===== src/rtl/burst_rr_arbiter.sv =====
// Round-robin burst arbiter: drains first-word-fall-through source FIFOs into a single sink,
// one grant at a time, each grant capped at BURST_MAX words. Define BURST_RR_ARBITER_STATS_EN for STALL_CNT.
module burst_rr_arbiter #(
    parameter int WIDTH = 5,
    parameter int DSIZE = 32,
    parameter int BW    = 8
) (
    input  logic                     CLK,
    input  logic                     RST,
    input  logic [WIDTH-1:0]         SRC_EMPTY,
    input  logic [WIDTH*DSIZE-1:0]   SRC_DATA,
    output logic [WIDTH-1:0]         SRC_READ,
    input  logic [WIDTH-1:0]         SRC_ENABLE,
    input  logic [BW-1:0]            BURST_MAX,
    input  logic                     OUT_READY,
    output logic                     OUT_WRITE,
    output logic [DSIZE-1:0]         OUT_DATA,
    output logic [$clog2(WIDTH)-1:0] GRANT_ID,
    output logic                     BUSY
`ifdef BURST_RR_ARBITER_STATS_EN
    ,
    output logic [15:0]              STALL_CNT
`endif
);

    localparam int GW = $clog2(WIDTH);

    typedef enum logic [0:0] {
        ST_IDLE  = 1'b0,
        ST_GRANT = 1'b1
    } state_t;

    state_t            state_q, state_d;
    logic [GW-1:0]     ptr_q, ptr_d;
    logic [GW-1:0]     grant_q, grant_d;
    logic [BW-1:0]     cnt_q, cnt_d;
    logic              out_write_q, out_write_d;
    logic [DSIZE-1:0]  out_data_q, out_data_d;

    logic [WIDTH-1:0]  req_s;
    logic              hit_s;
    logic [GW-1:0]     hit_idx_s;
    int                cand_s;
    logic              cur_empty_s;
    logic              cur_enable_s;
    logic              quota_hit_s;
    logic              pop_s;
    logic              exit_s;

    assign req_s        = SRC_ENABLE & ~SRC_EMPTY;
    assign cur_empty_s  = SRC_EMPTY[grant_q];
    assign cur_enable_s = SRC_ENABLE[grant_q];
    // ">=" rather than "==" so a BURST_MAX lowered below the running count ends the burst at once.
    assign quota_hit_s  = (BURST_MAX != {BW{1'b0}}) && (cnt_q >= BURST_MAX);
    assign pop_s        = (state_q == ST_GRANT) && OUT_READY && !cur_empty_s
                          && cur_enable_s && !quota_hit_s;
    assign exit_s       = cur_empty_s || !cur_enable_s || quota_hit_s;

    // Round-robin search for the first requesting source at or after ptr_q.
    always_comb begin
        hit_s     = 1'b0;
        hit_idx_s = {GW{1'b0}};
        cand_s    = 0;
        for (int i = 0; i < WIDTH; i++) begin
            cand_s = int'(ptr_q) + i;
            if (cand_s >= WIDTH) begin
                cand_s = cand_s - WIDTH;
            end else begin
                cand_s = cand_s;
            end
            if (!hit_s && req_s[cand_s]) begin
                hit_s     = 1'b1;
                hit_idx_s = cand_s[GW-1:0];
            end else begin
                hit_s     = hit_s;
            end
        end
    end

    // Pop strobe back to the granted FIFO.
    always_comb begin
        SRC_READ = {WIDTH{1'b0}};
        if (pop_s) begin
            SRC_READ[grant_q] = 1'b1;
        end else begin
            SRC_READ = {WIDTH{1'b0}};
        end
    end

    // Next-state logic for the IDLE/GRANT controller and the output pipeline.
    always_comb begin
        state_d     = state_q;
        ptr_d       = ptr_q;
        grant_d     = grant_q;
        cnt_d       = cnt_q;
        out_write_d = 1'b0;
        out_data_d  = out_data_q;
        case (state_q)
            ST_IDLE: begin
                if (hit_s) begin
                    state_d = ST_GRANT;
                    grant_d = hit_idx_s;
                    cnt_d   = {BW{1'b0}};
                end else begin
                    state_d = ST_IDLE;
                end
            end
            ST_GRANT: begin
                if (pop_s) begin
                    out_write_d = 1'b1;
                    out_data_d  = SRC_DATA[int'(grant_q)*DSIZE +: DSIZE];
                    if (cnt_q != {BW{1'b1}}) begin
                        cnt_d = cnt_q + {{(BW-1){1'b0}}, 1'b1};
                    end else begin
                        cnt_d = cnt_q;
                    end
                end else begin
                    out_write_d = 1'b0;
                end
                // Pop and exit are mutually exclusive: every exit cause also blocks the pop.
                if (exit_s) begin
                    state_d = ST_IDLE;
                    if (grant_q == GW'(WIDTH-1)) begin
                        ptr_d = {GW{1'b0}};
                    end else begin
                        ptr_d = grant_q + {{(GW-1){1'b0}}, 1'b1};
                    end
                end else begin
                    state_d = ST_GRANT;
                end
            end
            default: begin
                state_d = ST_IDLE;
            end
        endcase
    end

    // Controller and output registers.
    always_ff @(posedge CLK or posedge RST) begin
        if (RST) begin
            state_q     <= ST_IDLE;
            ptr_q       <= {GW{1'b0}};
            grant_q     <= {GW{1'b0}};
            cnt_q       <= {BW{1'b0}};
            out_write_q <= 1'b0;
            out_data_q  <= {DSIZE{1'b0}};
        end else begin
            state_q     <= state_d;
            ptr_q       <= ptr_d;
            grant_q     <= grant_d;
            cnt_q       <= cnt_d;
            out_write_q <= out_write_d;
            out_data_q  <= out_data_d;
        end
    end

    assign OUT_WRITE = out_write_q;
    assign OUT_DATA  = out_data_q;
    assign GRANT_ID  = grant_q;
    assign BUSY      = (state_q == ST_GRANT);

`ifdef BURST_RR_ARBITER_STATS_EN
    logic [15:0] stall_cnt_q, stall_cnt_d;

    // Counts granted cycles where data is waiting but the sink is full.
    always_comb begin
        stall_cnt_d = stall_cnt_q;
        if (BUSY && !cur_empty_s && !OUT_READY && (stall_cnt_q != 16'hFFFF)) begin
            stall_cnt_d = stall_cnt_q + 16'd1;
        end else begin
            stall_cnt_d = stall_cnt_q;
        end
    end

    // Stall counter register.
    always_ff @(posedge CLK or posedge RST) begin
        if (RST) begin
            stall_cnt_q <= 16'd0;
        end else begin
            stall_cnt_q <= stall_cnt_d;
        end
    end

    assign STALL_CNT = stall_cnt_q;
`endif

endmodule


===== config.mk =====
export PLATFORM = asap7
export DESIGN_NAME = burst_rr_arbiter
export DESIGN_NICKNAME = d
export VERILOG_FILES = /design/src/rtl/burst_rr_arbiter.sv
export SDC_FILE = /design/constraint.sdc
export NUM_CORES = 1
export LEC_CHECK = 0
export ABC_AREA = 0
export BUFFER_PORTS_ARGS = -buffer_cell BUFx4_ASAP7_75t_R
export CELL_PAD_IN_SITES_DETAIL_PLACEMENT = 0
export CELL_PAD_IN_SITES_GLOBAL_PLACEMENT = 2
export CORE_MARGIN = 1.2
export CORE_UTILIZATION = 32
export CORNER = WC
export CTS_CLUSTER_DIAMETER = 15
export DETAILED_ROUTE_END_ITERATION = 8
export PLACE_DENSITY = 0.91
export SLEW_MARGIN = 20
export SYNTH_ARGS = -nofsm -noshare
export SYNTH_HDL_FRONTEND = slang
export SYNTH_SLANG_ARGS = --single-unit

===== constraint.sdc =====
# times in ps, capacitances in fF
create_clock -name CLK -period 1400 [get_ports CLK]
set_clock_uncertainty 10 [all_clocks]
set_input_delay 210 -clock CLK [delete_from_list [all_inputs] [get_ports CLK]]
set_output_delay 210 -clock CLK [all_outputs]
set_load 2 [all_outputs]

**After elaboration in Yosys (flattened, before gate mapping)**

Index checks and enable logic that the tools add are counted.

- Register bits after elaboration: 48
- Output and inout port bits: 42
- Word-level logic and storage cells: 110

- Add/subtract/negate cells: 11
- Magnitude comparators: 13
- Eq/ne operators: 5
- Shift operators: 1
- Muxes and demuxes: 47
- Bitwise operators: 3
- Reductions and logical operators: 24

Operator list:

| cell | count |
|---|---|
| less-than comparator 32 x 5 -> 1 bit (second input constant) | 5 |
| 2-to-1 mux 32 bit | 5 |
| indexed part select 160 x 9 -> 32 bit | 1 |
| 2-to-1 mux 8 bit | 3 |
| 2-to-1 mux 1 bit | 22 |
| binary-select mux 1 bit (select 3 bit) | 7 |
| subtractor 4 x 3 -> 5 bit (second input constant) | 4 |
| 2-to-1 mux 3 bit | 6 |
| greater-or-equal comparator 4 x 3 -> 1 bit (second input constant) | 4 |
| case mux 8 bit (2 select lines) | 1 |
| logical AND 1 bit | 10 |
| adder 3 x 2 -> 4 bit (second input constant) | 2 |
| adder 8 x 1 -> 8 bit (second input constant) | 1 |
| greater-or-equal comparator 8 bit | 1 |
| inequality test 8 bit (second input constant) | 1 |
| nonzero test 8 bit | 1 |
| zero test 1 bit | 7 |
| AND reduction 2 bit | 3 |
| bitwise AND 5 bit | 1 |
| 2-to-1 mux 5 bit | 1 |
| inverter 5 bit | 1 |
| adder 3 x 1 -> 4 bit (second input constant) | 1 |
| adder 3 x 3 -> 4 bit (second input constant) | 1 |
| less-than comparator 3 x 4 -> 1 bit (second input constant) | 1 |
| 12 further kinds | 14 |

**Depth between registers and ports, before layout**

Gate-level depths: netlist of run 1.

- Word-level depth: 20
- Gate-level depth with buffers: 11

**Worst setup path before layout of run 1**

OpenSTA, ideal clock, no wires.

- Path type: input port to output port
- From: in SRC_EMPTY[3]
- To: out SRC_READ[0]
- Data arrival time: 605.8 ps
- Data required time: 1,180.0 ps
- Slack: 574.2 ps
- Cell stages on the path: 9
- Path buffers: 1
- Cells stage by stage: OR2x2 -> OA211x2 -> OR4x1 -> AOI211x1 -> NAND2x1 -> OR3x2 -> INVx3 -> BUFx2 -> AND4x1

- Longest elaborated chain between the ends: 7

RTL lines:

| what | RTL line | RTL |
|---|---|---|
| from (decl) | 10 | `input logic [WIDTH-1:0] SRC_EMPTY,` |
| binary-select mux 1 bit (select 3 bit) | 51 | `assign cur_empty_s = SRC_EMPTY[grant_q];` |
| 2-to-1 mux 1 bit (implied by the code) | 51 |  |
| zero test 1 bit | 55 | `assign pop_s = (state_q == ST_GRANT) && OUT_READY && !cur_empty_s` |
| logical AND 1 bit | 55 |  |
| logical AND 1 bit (2 in a row) | 56 | `&& cur_enable_s && !quota_hit_s;` |
| 2-to-1 mux 5 bit | 83 | `if (pop_s) begin` |
| to (decl) | 12 | `output logic [WIDTH-1:0] SRC_READ,` |

No other way between the ends. The select of a mux whose other input is x is not followed.

**Worst setup path in the final report of run 1**

- From: reg grant_q[1] (netlist: GRANT_ID[1])
- To: out SRC_READ[3]

- Longest elaborated chain between the ends: 7
- Elaborated cells on any way between the ends: 14
- Those cells by class: order compare: 2; mux: 7; reduce/logical: 5

RTL lines:

| what | RTL line | RTL |
|---|---|---|
| from (decl) | 35 | `logic [GW-1:0] grant_q, grant_d;` |
| from (signal assigned) | 143 | `grant_q <= {GW{1'b0}};` |
| from (signal assigned) | 150 | `grant_q <= grant_d;` |
| branches (longest 6 deep; another with less-than comparator 3 x 4 -> 1 bit) | -- |  |
| 2-to-1 mux 5 bit * | 83 |  |

Every way passes the cells marked *. The select of a mux whose other input is x is not followed.

==> qor.csv, run 1 <==
metric;value;unit
status;complete, no violations;
Critical Path AT;911;ps
Area contributors post-synth;DFFASRHQNx1, AO21x1, AND2x2;
M2 WL;847;um
CTS Root Cell;BUFx4;
largest net degree at the start of global routing;75;
hold_buf cts;0;
Seq/Total Area, Yosys;25.6;%
Synth Flop Type;DFFASRHQNx1;
Die Y;17.3;um
io pins;223;
Final Hold Viols;0;
Tightest Hold Check Type;reg -> reg;
maximum VDD drop;1130;uV
core area;217;um2
CP startpoint kind;flip-flop;
area occupied by registers;18.2;um2
worst hold path depth;1;
simple-gate share of the synthesized area;23.5;%
post-synthesis cell area;71.1;um2
DP Worst Slack;362;ps
r2r worst-path depth;11;
Clock Latency Late Sink;83;ps
DR WL/cell;2.29;um
Final nets;1019;
CP endpoint kind;output pin;
Lkg Pwr;1090;nW
non-filler cells, final;946;
Multi-input gate area;45.3;um2
setup ws final;269;ps
# DRC;0;
setup TNS;0;ps
Clock Tree Buf Depth;2;
Max Cap Violations;0;
Via Count;6513;
CP bufs+invs;3;
post-CTS setup buffers;0;
worst r2r dst;cnt_q[2]$_DFFE_PP0P_;
M3 routed WL;917;um
Cells after DPL;939;
max incr delay on CP;119;ps
most frequent cell after synthesis;AO21x1;
fill count;1195;
Worst Hold End;GRANT_ID[0]$_DFFE_PP0P_;
Slew Viols, Final;0;
commonest cells in the synthesized netlist;AO21x1, AND2x2, INVx1, DFFASRHQNx1, OA21x2;
post-layout minimum cycle time;1131;ps
Detail Placement HPWL;1.72;mm
#FFs+latches synth;48;
Worst Max-Slew Pin Slew;220;ps
clock sink count;48;
complex-gate fraction of the synthesized area;39.5;%
Fmax;884;MHz
DR WL M4;220;um
GRT Util Overall;8.58;%
xor/xnor cell area share of the yosys netlist;0.697;%
main combinational cell family by area after synthesis;compound AO/OA/AOI/OAI gates;
syn avg cell area;0.118;um2
worst-path maximum fanout;74;
first-pass GRT wire length;3.30;mm
Area after DPL;95.1;um2
CTS tree;built;
top-area cell type share of the netlist area;25.6;%
Req. time, crit path;1180;ps
Die X;17.3;um
total grt overflow;0;
unrepaired setup endpoints after global routing;false;
synth warn;1;
setup violators final;0;
Pwr Total;0.331;mW
Area Growth Syn to Fin;35.0;%
Slew headroom;31.3;%
WS Path Type;reg -> out;
I/O Buffers;222;
worst-path cell with the longest stage delay;INVx3;
adder-cell share of the synthesized area;0;%
initial core utilization;32.8;%
Post-CTS Resized;0;
Crit path max-delay family;simple AND/OR/NAND/NOR gates;
share of layout cells above drive strength 1;51.8;%
r2r setup slk;501;ps
worst r2r src;GRANT_ID[1]$_DFFE_PP0P_;
Synth cell types;43;
row count;54;
GPL Wtd Cong;0.587;
post-synthesis instance total;604;
crit-path cells;BUFx5 -> OR2x2 -> OA211x2 -> OR4x1 -> AOI211x1 -> NAND2x1 -> OR3x2 -> INVx3 -> AND4x1 -> BUFx4;
n_diodes;0;
vias in the first global route;6219;
Design Area, Final;96.0;um2
Total Wirelength;2.17;mm
DRT iter0 DRCs;167;
Post-synth ARST share;100;%
largest area contributor in the netlist;DFFASRHQNx1;
Num CTS Buffers;5;
drt via density;6.88;
htree depth;2;
TritonRoute pass-1 iters;4;
post-route ant nets;0;
pwr dens;3450;mW/mm2
die area;299;um2
fin crit share;80.8;%
hold_sp;GRANT_ID[0]$_DFFE_PP0P_;
CTS clk-pin slew, worst paths;39;ps
-- cell type report --
| type | count | area share (%) |
|---|---|---|
| Multi-Input combinational cell | 438 | 47.2 |
| Timing Repair Buffer | 231 | 24.3 |
| Sequential cell | 48 | 19.0 |
| Tap cell | 108 | 3.28 |
| Inverter | 66 | 3.19 |
| Tie cell | 48 | 2.19 |
| Clock buffer | 7 | 0.896 |
-- logic make-up after synthesis --
group                  after synthesis
other                                1
buffers and inverters              117
flip-flops                          48
AO/OA/AOI/OAI                      250
XOR/XNOR                             3
AND/OR/NAND/NOR                    185
-- routing by layer --
metal	vias to the layer above	global-route usage (%)	share of wire [%]
M1	2567	-	-
M2	3403	19.6	39
M3	414	15.0	42
M4	129	3.31	10
M5	0	4.54	8.4
M6	0	0	0
M7	-	0	0
-- state kept, by name (all words and copies together) (netlist names) --
register / cells
BUSY: 1
GRANT_ID: 3
OUT_DATA: 32
OUT_WRITE: 1
cnt_q: 8
ptr_q: 3
-- cells in the final DEF, fill, tap and decap left out, types with 2 or more instances in the layout --
master and n:
BUFx4 227, AO21x1 110, AND2x2 108, INVx1 60, DFFASRHQNx1 48, TIEHIx1 48
OA21x2 45, AO221x1 39, NAND2x1 17, OA211x2 16, AND3x1 13, AND4x1 11
NOR2x1 9, OR3x1 9, BUFx2 8, OR4x1 6, AO22x1 6, OR2x2 5
AOI211x1 5, AOI21x1 5, OA31x2 4, AO32x1 4, INVx3 3, OAI21x1 3
AOI22x1 3, AND5x1 3, INVx2 2, OA22x2 2, AO31x2 2, AO211x2 2
AOI221x1 2, BUFx8 2
-- worst max path at each step --
stage,start,to,cells after the start
3_5_place_dp,SRC_EMPTY[3],SRC_READ[3],10
4_1_cts,GRANT_ID[1]$_DFFE_PP0P_,SRC_READ[3],10
6_report,GRANT_ID[1]$_DFFE_PP0P_,SRC_READ[3],10
5_1_grt,GRANT_ID[0]$_DFFE_PP0P_,SRC_READ[1],9
2_1_floorplan,SRC_EMPTY[3],SRC_READ[0],9
3_3_place_gp,SRC_EMPTY[3],SRC_READ[1],10
-- power breakdown --
part           switching [mW]  total [mW]  internal (mW)  leakage, nW
Clock                 0.00961      0.0184        0.00882         14.9
Sequential            0.00582      0.0583         0.0523          114
Combinational           0.122       0.254          0.132          959
-- stage by stage --
step	util, %	hold WS [ps]
floorplan	-	81.7
global placement	43.9	88.0
detailed placement	43.9	89.4
CTS	44.3	88.9
global route	44.3	92.2
finish	44.3	88.7
Note: power is estimated with default switching activity, not from simulation.
==> run 2: changes to the inputs <==
--- a/config.mk
+++ b/config.mk
@@ -5,16 +5,16 @@
 export SDC_FILE = /design/constraint.sdc
 export NUM_CORES = 1
 export LEC_CHECK = 0
-export ABC_AREA = 0
+export ABC_AREA = 1
 export BUFFER_PORTS_ARGS = -buffer_cell BUFx4_ASAP7_75t_R
 export CELL_PAD_IN_SITES_DETAIL_PLACEMENT = 0
 export CELL_PAD_IN_SITES_GLOBAL_PLACEMENT = 2
 export CORE_MARGIN = 1.2
-export CORE_UTILIZATION = 32
+export CORE_UTILIZATION = 27
 export CORNER = WC
 export CTS_CLUSTER_DIAMETER = 15
 export DETAILED_ROUTE_END_ITERATION = 8
-export PLACE_DENSITY = 0.91
+export PLACE_DENSITY = 0.82
 export SLEW_MARGIN = 20
 export SYNTH_ARGS = -nofsm -noshare
 export SYNTH_HDL_FRONTEND = slang
==> constraint.sdc (replaced) <==
# times in ps, capacitances in fF
create_clock -name CLK -period 950 [get_ports CLK]
set_clock_uncertainty 10 [all_clocks]
set_input_delay 142.5 -clock CLK [delete_from_list [all_inputs] [get_ports CLK]]
set_output_delay 142.5 -clock CLK [all_outputs]
set_load 2 [all_outputs]
==> qor.csv, run 2 <==
metric;value;unit;change
Area Growth Syn to Fin;37.6;%;
fill count;1301;;+8.9%
Final Hold Viols;0;;unchanged
I/O Buffers;222;;unchanged
TritonRoute pass-1 iters;3;;-1
max incr delay on CP;122;ps;+3 ps
core area;256;um2;+18%
total grt overflow;0;;unchanged
synth warn;1;;unchanged
share of layout cells above drive strength 1;36.7;%;-15 points
syn avg cell area;0.122;um2;+3.9%
n_diodes;0;;unchanged
die area;344;um2;+15%
M3 routed WL;917;um;unchanged
clock sink count;48;;unchanged
vias in the first global route;5868;;-5.6%
DR WL M4;214;um;-2.7%
Slew Viols, Final;0;;unchanged
Req. time, crit path;798;ps;-382 ps
setup TNS;0;ps;unchanged
most used cell along the critical path;NOR2x1;;
commonest cells in the synthesized netlist;INVx1, OAI21x1, AO22x1, NOR2x1, DFFASRHQNx1;;
Clock Tree Buf Depth;2;;unchanged
Slew headroom;27.7;%;-3.6 points
GRT Util Overall;7.90;%;-0.69 points
post-route ant nets;0;;unchanged
largest net degree at the start of global routing;36;;-52%
Critical Path AT;727;ps;-184 ps
Worst Max-Slew Pin Slew;231;ps;+11.5 ps
Synth cell types;33;;-23%
Area after DPL;96.0;um2;+0.87%
hold_buf cts;0;;unchanged
commonest non-fill, non-tap cell in the layout;BUFx4;;
htree depth;2;;unchanged
DR WL/cell;2.42;um;+5.4%
CTS clk-pin slew, worst paths;42;ps;+3 ps
status;complete, no violations;;
post-layout minimum cycle time;880;ps;
row count;59;;+9.3%
Multi-input gate area;44.7;um2;-1.4%
fin crit share;92.6;%;
drt via density;6.71;;-2.6%
Via Count;6333;;-2.8%
Num CTS Buffers;5;;unchanged
max reg flops;32;;unchanged
post-synthesis instance total;575;;-4.8%
Final nets;1006;;-1.3%
pwr dens;4610;mW/mm2;+34%
most frequent cells in the layout;BUFx4, INVx1, OAI21x1;;
worst-path cell with the longest stage delay;DFFASRHQNx1;;
Tightest Hold Check Type;reg -> reg;;
maximum VDD drop;1390;uV;+23%
post-synthesis cell area;70.3;um2;-1.1%
GPL Wtd Cong;0.550;;-6.4%
area occupied by registers;18.2;um2;unchanged
worst-path maximum fanout;15;;-80%
unrepaired setup endpoints after global routing;false;;
most frequent cell after synthesis;INVx1;;
Die X;18.5;um;+7.1%
top layer in use;M5;;
initial core utilization;27.4;%;-5.4 points
post-CTS setup buffers;0;;unchanged
Worst Hold Slack;71.0;ps;-17.7 ps
CTS Root Cell;BUFx4;;
DRT iter0 DRCs;81;;-51%
setup violators final;0;;unchanged
Post-synth ARST share;100;%;unchanged
Clock Latency Late Sink;87;ps;+4 ps
largest area contributor in the netlist;DFFASRHQNx1;;
Post-CTS Resized;0;;unchanged
M2 WL;915;um;+8.0%
Lkg Pwr;1040;nW;-4.7%
first-pass GRT wire length;3.40;mm;+3.1%
CP startpoint kind;flip-flop;;
Die Y;18.5;um;+7.1%
#FFs+latches synth;48;;unchanged
CP endpoint kind;output pin;;
Synth Flop Type;DFFASRHQNx1;;
Seq/Total Area, Yosys;25.9;%;+0.28 points
Fmax;1140;MHz;
Max Cap Violations;0;;unchanged
Detail Placement HPWL;1.86;mm;+8.5%
Design Area, Final;96.8;um2;+0.85%
WS Path Type;reg -> out;;
Total Wirelength;2.28;mm;+5.2%
# DRC;0;;unchanged
CTS tree;built;;
crit-path cells;BUFx2 -> INVx4 -> NOR2x1 -> AO22x1 -> NOR2x1 -> OAI21x1 -> NAND3x1 -> OR2x2 -> NOR2x1 -> AND2x2 -> BUFx4;;
Area contributors post-synth;DFFASRHQNx1, OAI21x1, AO22x1;;
top-area cell type share of the netlist area;25.9;%;+0.28 points
io pins;223;;unchanged
## run 2: cell count changes in the layout (fill, tap and decap cells not counted), moves of 23 or more
cell	before	now
AOI21x1	5	30
AND2x2	108	17
NOR2x1	9	53
AO22x1	6	55
OA21x2	45	22
OAI21x1	3	62
AO21x1	110	26
AO221x1	39	13
## run 2: final cells by class
cell class,instances,area share [%]
flip-flops and latches,48,18.8
multi-input cells,399,46.1
tie cells,48,2.17
clock inverters,1,0.0903
clock buffers,7,0.783
well taps,118,3.55
repair buffers,233,24.2
inverters,90,4.25
## run 2: per-stage QoR
step / setup slack, ps / total power, mW / util (%) / instances
after floorplan: 305 / 0.355 / - / 622
after global placement: 184 / 0.423 / 37.4 / 936
after detailed placement: 171 / 0.424 / 37.4 / 936
after CTS: 68.0 / 0.451 / 37.8 / 944
after global routing: 36.3 / 0.470 / 37.8 / 944
final: 70.4 / 0.446 / 37.8 / 944
## run 2: worst paths after layout
path                                                from                        to  slack [ps]  cells past startpoint
max in group asynchronous                            RST  OUT_DATA[30]$_DFFE_PP0P_         667                      3
worst min register to register  OUT_DATA[26]$_DFFE_PP0P_  OUT_DATA[26]$_DFFE_PP0P_          71                      1
min in group asynchronous                            RST      cnt_q[4]$_DFFE_PP0P_          84                      2
worst min-delay path            OUT_DATA[26]$_DFFE_PP0P_  OUT_DATA[26]$_DFFE_PP0P_          71                      1
worst max register to register   GRANT_ID[0]$_DFFE_PP0P_  OUT_DATA[24]$_DFFE_PP0P_         184                     12
worst max-delay path             GRANT_ID[0]$_DFFE_PP0P_               SRC_READ[0]          70                     11
## run 2: logic make-up (layout without fill, tap and decap cells)
group           Yosys count  in the layout  share of synthesized area [%]
xor+xnor                  5              5                           1.14
buf+inv                 127            331                           10.6
other cells               1             48                         0.0622
compound gates          224            224                           37.9
flops                    48             48                           25.9
fa+ha+maj                 4              4                          0.746
simple gates            166            166                           23.7
## run 2: layer usage
layer	vias to the layer above	global-route usage [%]
M6	0	0
M5	0	4.54
M7	-	0
M1	2440	-
M4	145	3.00
M3	404	13.1
M2	3344	18.6
## run 2: power breakdown
group	internal, mW	switching (mW)	leakage, nW
Sequential	0.0712	0.0180	106
Combinational	0.143	0.186	917
Clock	0.0115	0.0157	13.9
Total	0.226	0.219	1040
## run 2: worst max-delay path, delay by kind of cell, from the launching register on
family	cells	cell delay [ps]
simple gates	6	284
flops	1	122
buf+inv	3	143
compound gates	2	87
==> run 3: changes to the inputs <==
--- a/config.mk
+++ b/config.mk
@@ -6,15 +6,15 @@
 export NUM_CORES = 1
 export LEC_CHECK = 0
 export ABC_AREA = 1
-export BUFFER_PORTS_ARGS = -buffer_cell BUFx4_ASAP7_75t_R
 export CELL_PAD_IN_SITES_DETAIL_PLACEMENT = 0
 export CELL_PAD_IN_SITES_GLOBAL_PLACEMENT = 2
 export CORE_MARGIN = 1.2
-export CORE_UTILIZATION = 27
+export CORE_UTILIZATION = 34
 export CORNER = WC
 export CTS_CLUSTER_DIAMETER = 15
 export DETAILED_ROUTE_END_ITERATION = 8
-export PLACE_DENSITY = 0.82
+export DONT_BUFFER_PORTS = 1
+export PLACE_DENSITY = 0.81
 export SLEW_MARGIN = 20
 export SYNTH_ARGS = -nofsm -noshare
 export SYNTH_HDL_FRONTEND = slang
==> constraint.sdc (replaced) <==
# times in ps, capacitances in fF
create_clock -name CLK -period 950 [get_ports CLK]
set_clock_uncertainty 10 [all_clocks]
set_input_delay 142.5 -clock CLK [delete_from_list [all_inputs] [get_ports CLK]]
set_output_delay 142.5 -clock CLK [all_outputs]
set_load 0.5 [all_outputs]
==> qor.csv, run 3 (same netlist as run 2, synthesis figures left out) <==
metric;value;unit;change
CTS tree;built;;
Die X;16.8;um;-9.5%
Tightest Hold Check Type;in -> reg;;
Max Cap Violations;0;;unchanged
hold_buf cts;0;;unchanged
Crit path max-delay family;simple AND/OR/NAND/NOR gates;;
Die Y;16.8;um;-9.5%
Clock Latency Late Sink;85;ps;about the same
worst-path maximum fanout;16;;+1
DR WL M4;248;um;+16%
# DRC;0;;unchanged
WS Path Type;reg -> out;;
clock sink count;48;;unchanged
Critical Path AT;691;ps;-36 ps
M3 routed WL;850;um;-7.3%
post-layout util;36.7;%;-1.0 points
CP endpoint kind;output pin;;
pwr dens;5330;mW/mm2;+16%
DR WL/cell;2.74;um;+13%
worst-path cell with the longest stage delay;DFFASRHQNx1;;
Area Growth Syn to Fin;4.91;%;
row count;52;;-12%
TritonRoute pass-1 iters;4;;+1
fin crit share;88.8;%;-3.8 points
Comb power frac;70.2;%;-3.7 points
n_diodes;0;;unchanged
GPL Wtd Cong;0.586;;+6.6%
vias in the first global route;5260;;-10%
Final nets;784;;-22%
Area after DPL;72.9;um2;-24%
DRT iter0 DRCs;120;;+48%
Post-CTS Resized;0;;unchanged
share of layout cells above drive strength 1;13.4;%;-23 points
Fmax;1190;MHz;+4.2%
GRT Util Overall;8.13;%;+0.23 points
Num CTS Buffers;5;;unchanged
Final Hold Viols;0;;unchanged
setup violators final;0;;unchanged
most frequent cells in the layout;INVx1, OAI21x1, AO22x1;;
M2 WL;706;um;-23%
Lkg Pwr;636;nW;-39%
CTS Root Cell;BUFx4;;
first-pass GRT wire length;2.91;mm;-14%
status;complete, no violations;;
largest net degree at the start of global routing;36;;unchanged
total grt overflow;0;;unchanged
Worst Max-Slew Pin Slew;241;ps;+9.88 ps
die area;282;um2;-18%
Net Switching;0.203;mW;-7.7%
post-layout minimum cycle time;844;ps;-35.7 ps
max reg flops;32;;unchanged
CP bufs+invs;2;;-1
fill count;1017;;-22%
Design Area, Final;73.8;um2;-24%
htree depth;2;;unchanged
post-CTS setup buffers;0;;unchanged
core area;201;um2;-22%
maximum VDD drop;1130;uV;-19%
Slew headroom;24.7;%;-3.1 points
Slew Viols, Final;0;;unchanged
I/O Buffers;0;;-100%
drt via density;7.75;;+16%
clock network fraction of design power;7.1;%;+1.0 points
crit-path cells;BUFx2 -> INVx4 -> NOR2x1 -> AO22x1 -> OAI21x1 -> AND2x2 -> NAND3x1 -> OR2x2 -> NOR2x1 -> AND2x2;;
commonest non-fill, non-tap cell in the layout;INVx1;;
internal power;0.190;mW;-16%
CTS clk-pin slew, worst paths;46;ps;+4 ps
Via Count;5486;;-13%
io pins;223;;unchanged
Req. time, crit path;798;ps;about the same
switching portion of total power;51.5;%;+2.3 points
Clock Tree Buf Depth;2;;unchanged
setup TNS;0;ps;unchanged
unrepaired setup endpoints after global routing;false;;
max incr delay on CP;119;ps;-4 ps
Detail Placement HPWL;1.60;mm;-14%
Total Wirelength;1.94;mm;-15%
CP startpoint kind;flip-flop;;
post-route ant nets;0;;unchanged
register share of total power;22.7;%;+2.7 points
initial core utilization;35.0;%;+7.6 points
[run 3: cell types whose count changed in the layout (fill, tap and decap cells not counted), sizes merged]
cell,previous run,this run
BUF,240,17
INV,91,92
[run 3: path summary, 6_finish.rpt]
| path | start | end | slack (ps) | cells after the start |
|---|---|---|---|---|
| min | SRC_DATA[134] | OUT_DATA[6]$_DFFE_PP0P_ | 38 | 2 |
| min reg2reg | OUT_DATA[17]$_DFFE_PP0P_ | OUT_DATA[17]$_DFFE_PP0P_ | 72 | 1 |
| max in group asynchronous | RST | ptr_q[0]$_DFFE_PP0P_ | 711 | 2 |
| max reg2reg | ptr_q[2]$_DFFE_PP0P_ | GRANT_ID[2]$_DFFE_PP0P_ | 213 | 11 |
| min in group asynchronous | RST | OUT_DATA[29]$_DFFE_PP0P_ | 39 | 1 |
| max | GRANT_ID[0]$_DFFE_PP0P_ | SRC_READ[0] | 106 | 10 |
[run 3: through the flow]
step           std cells  total power [mW]  hold WS, ps  setup slack (ps)
2_1_floorplan        622             0.346         69.1               311
3_3_place_gp         700             0.364         71.9               219
3_5_place_dp         700             0.368         73.5               203
4_1_cts              708             0.396         35.2              99.8
5_1_grt              708             0.415         32.5              69.5
6_report             708             0.394         38.3               106
[run 3: final cells by class]
type                       instances  area (um2)  area share [%]
multi-input combinational        399        44.7            60.5
sequential                        48        18.2            24.7
inverter                          90        4.11            5.57
tap                              104        3.03            4.11
tie                               48        2.10            2.84
timing repair buffer              11       0.816            1.11
clock buffer                       6       0.714           0.968
clock inverter                     2       0.160           0.217
[run 3: routing by layer]
layer	GRT usage (%)	up-vias	part of all wire, %
M4	4.37	130	13
M2	17.3	2949	36
M1	-	1996	-
M7	0	-	0
M6	0	0	0
M3	15.3	411	44
M5	3.03	0	7.0
[run 3: power groups by stage]
stage	registers, mW	clock network (mW)	logic (mW)
detailed placement	0.0910	0	0.277
floorplan	0.0824	0	0.263
finish	0.0894	0.0279	0.276
CTS	0.0896	0.0286	0.278
global route	0.0910	0.0299	0.294
global placement	0.0904	0	0.274
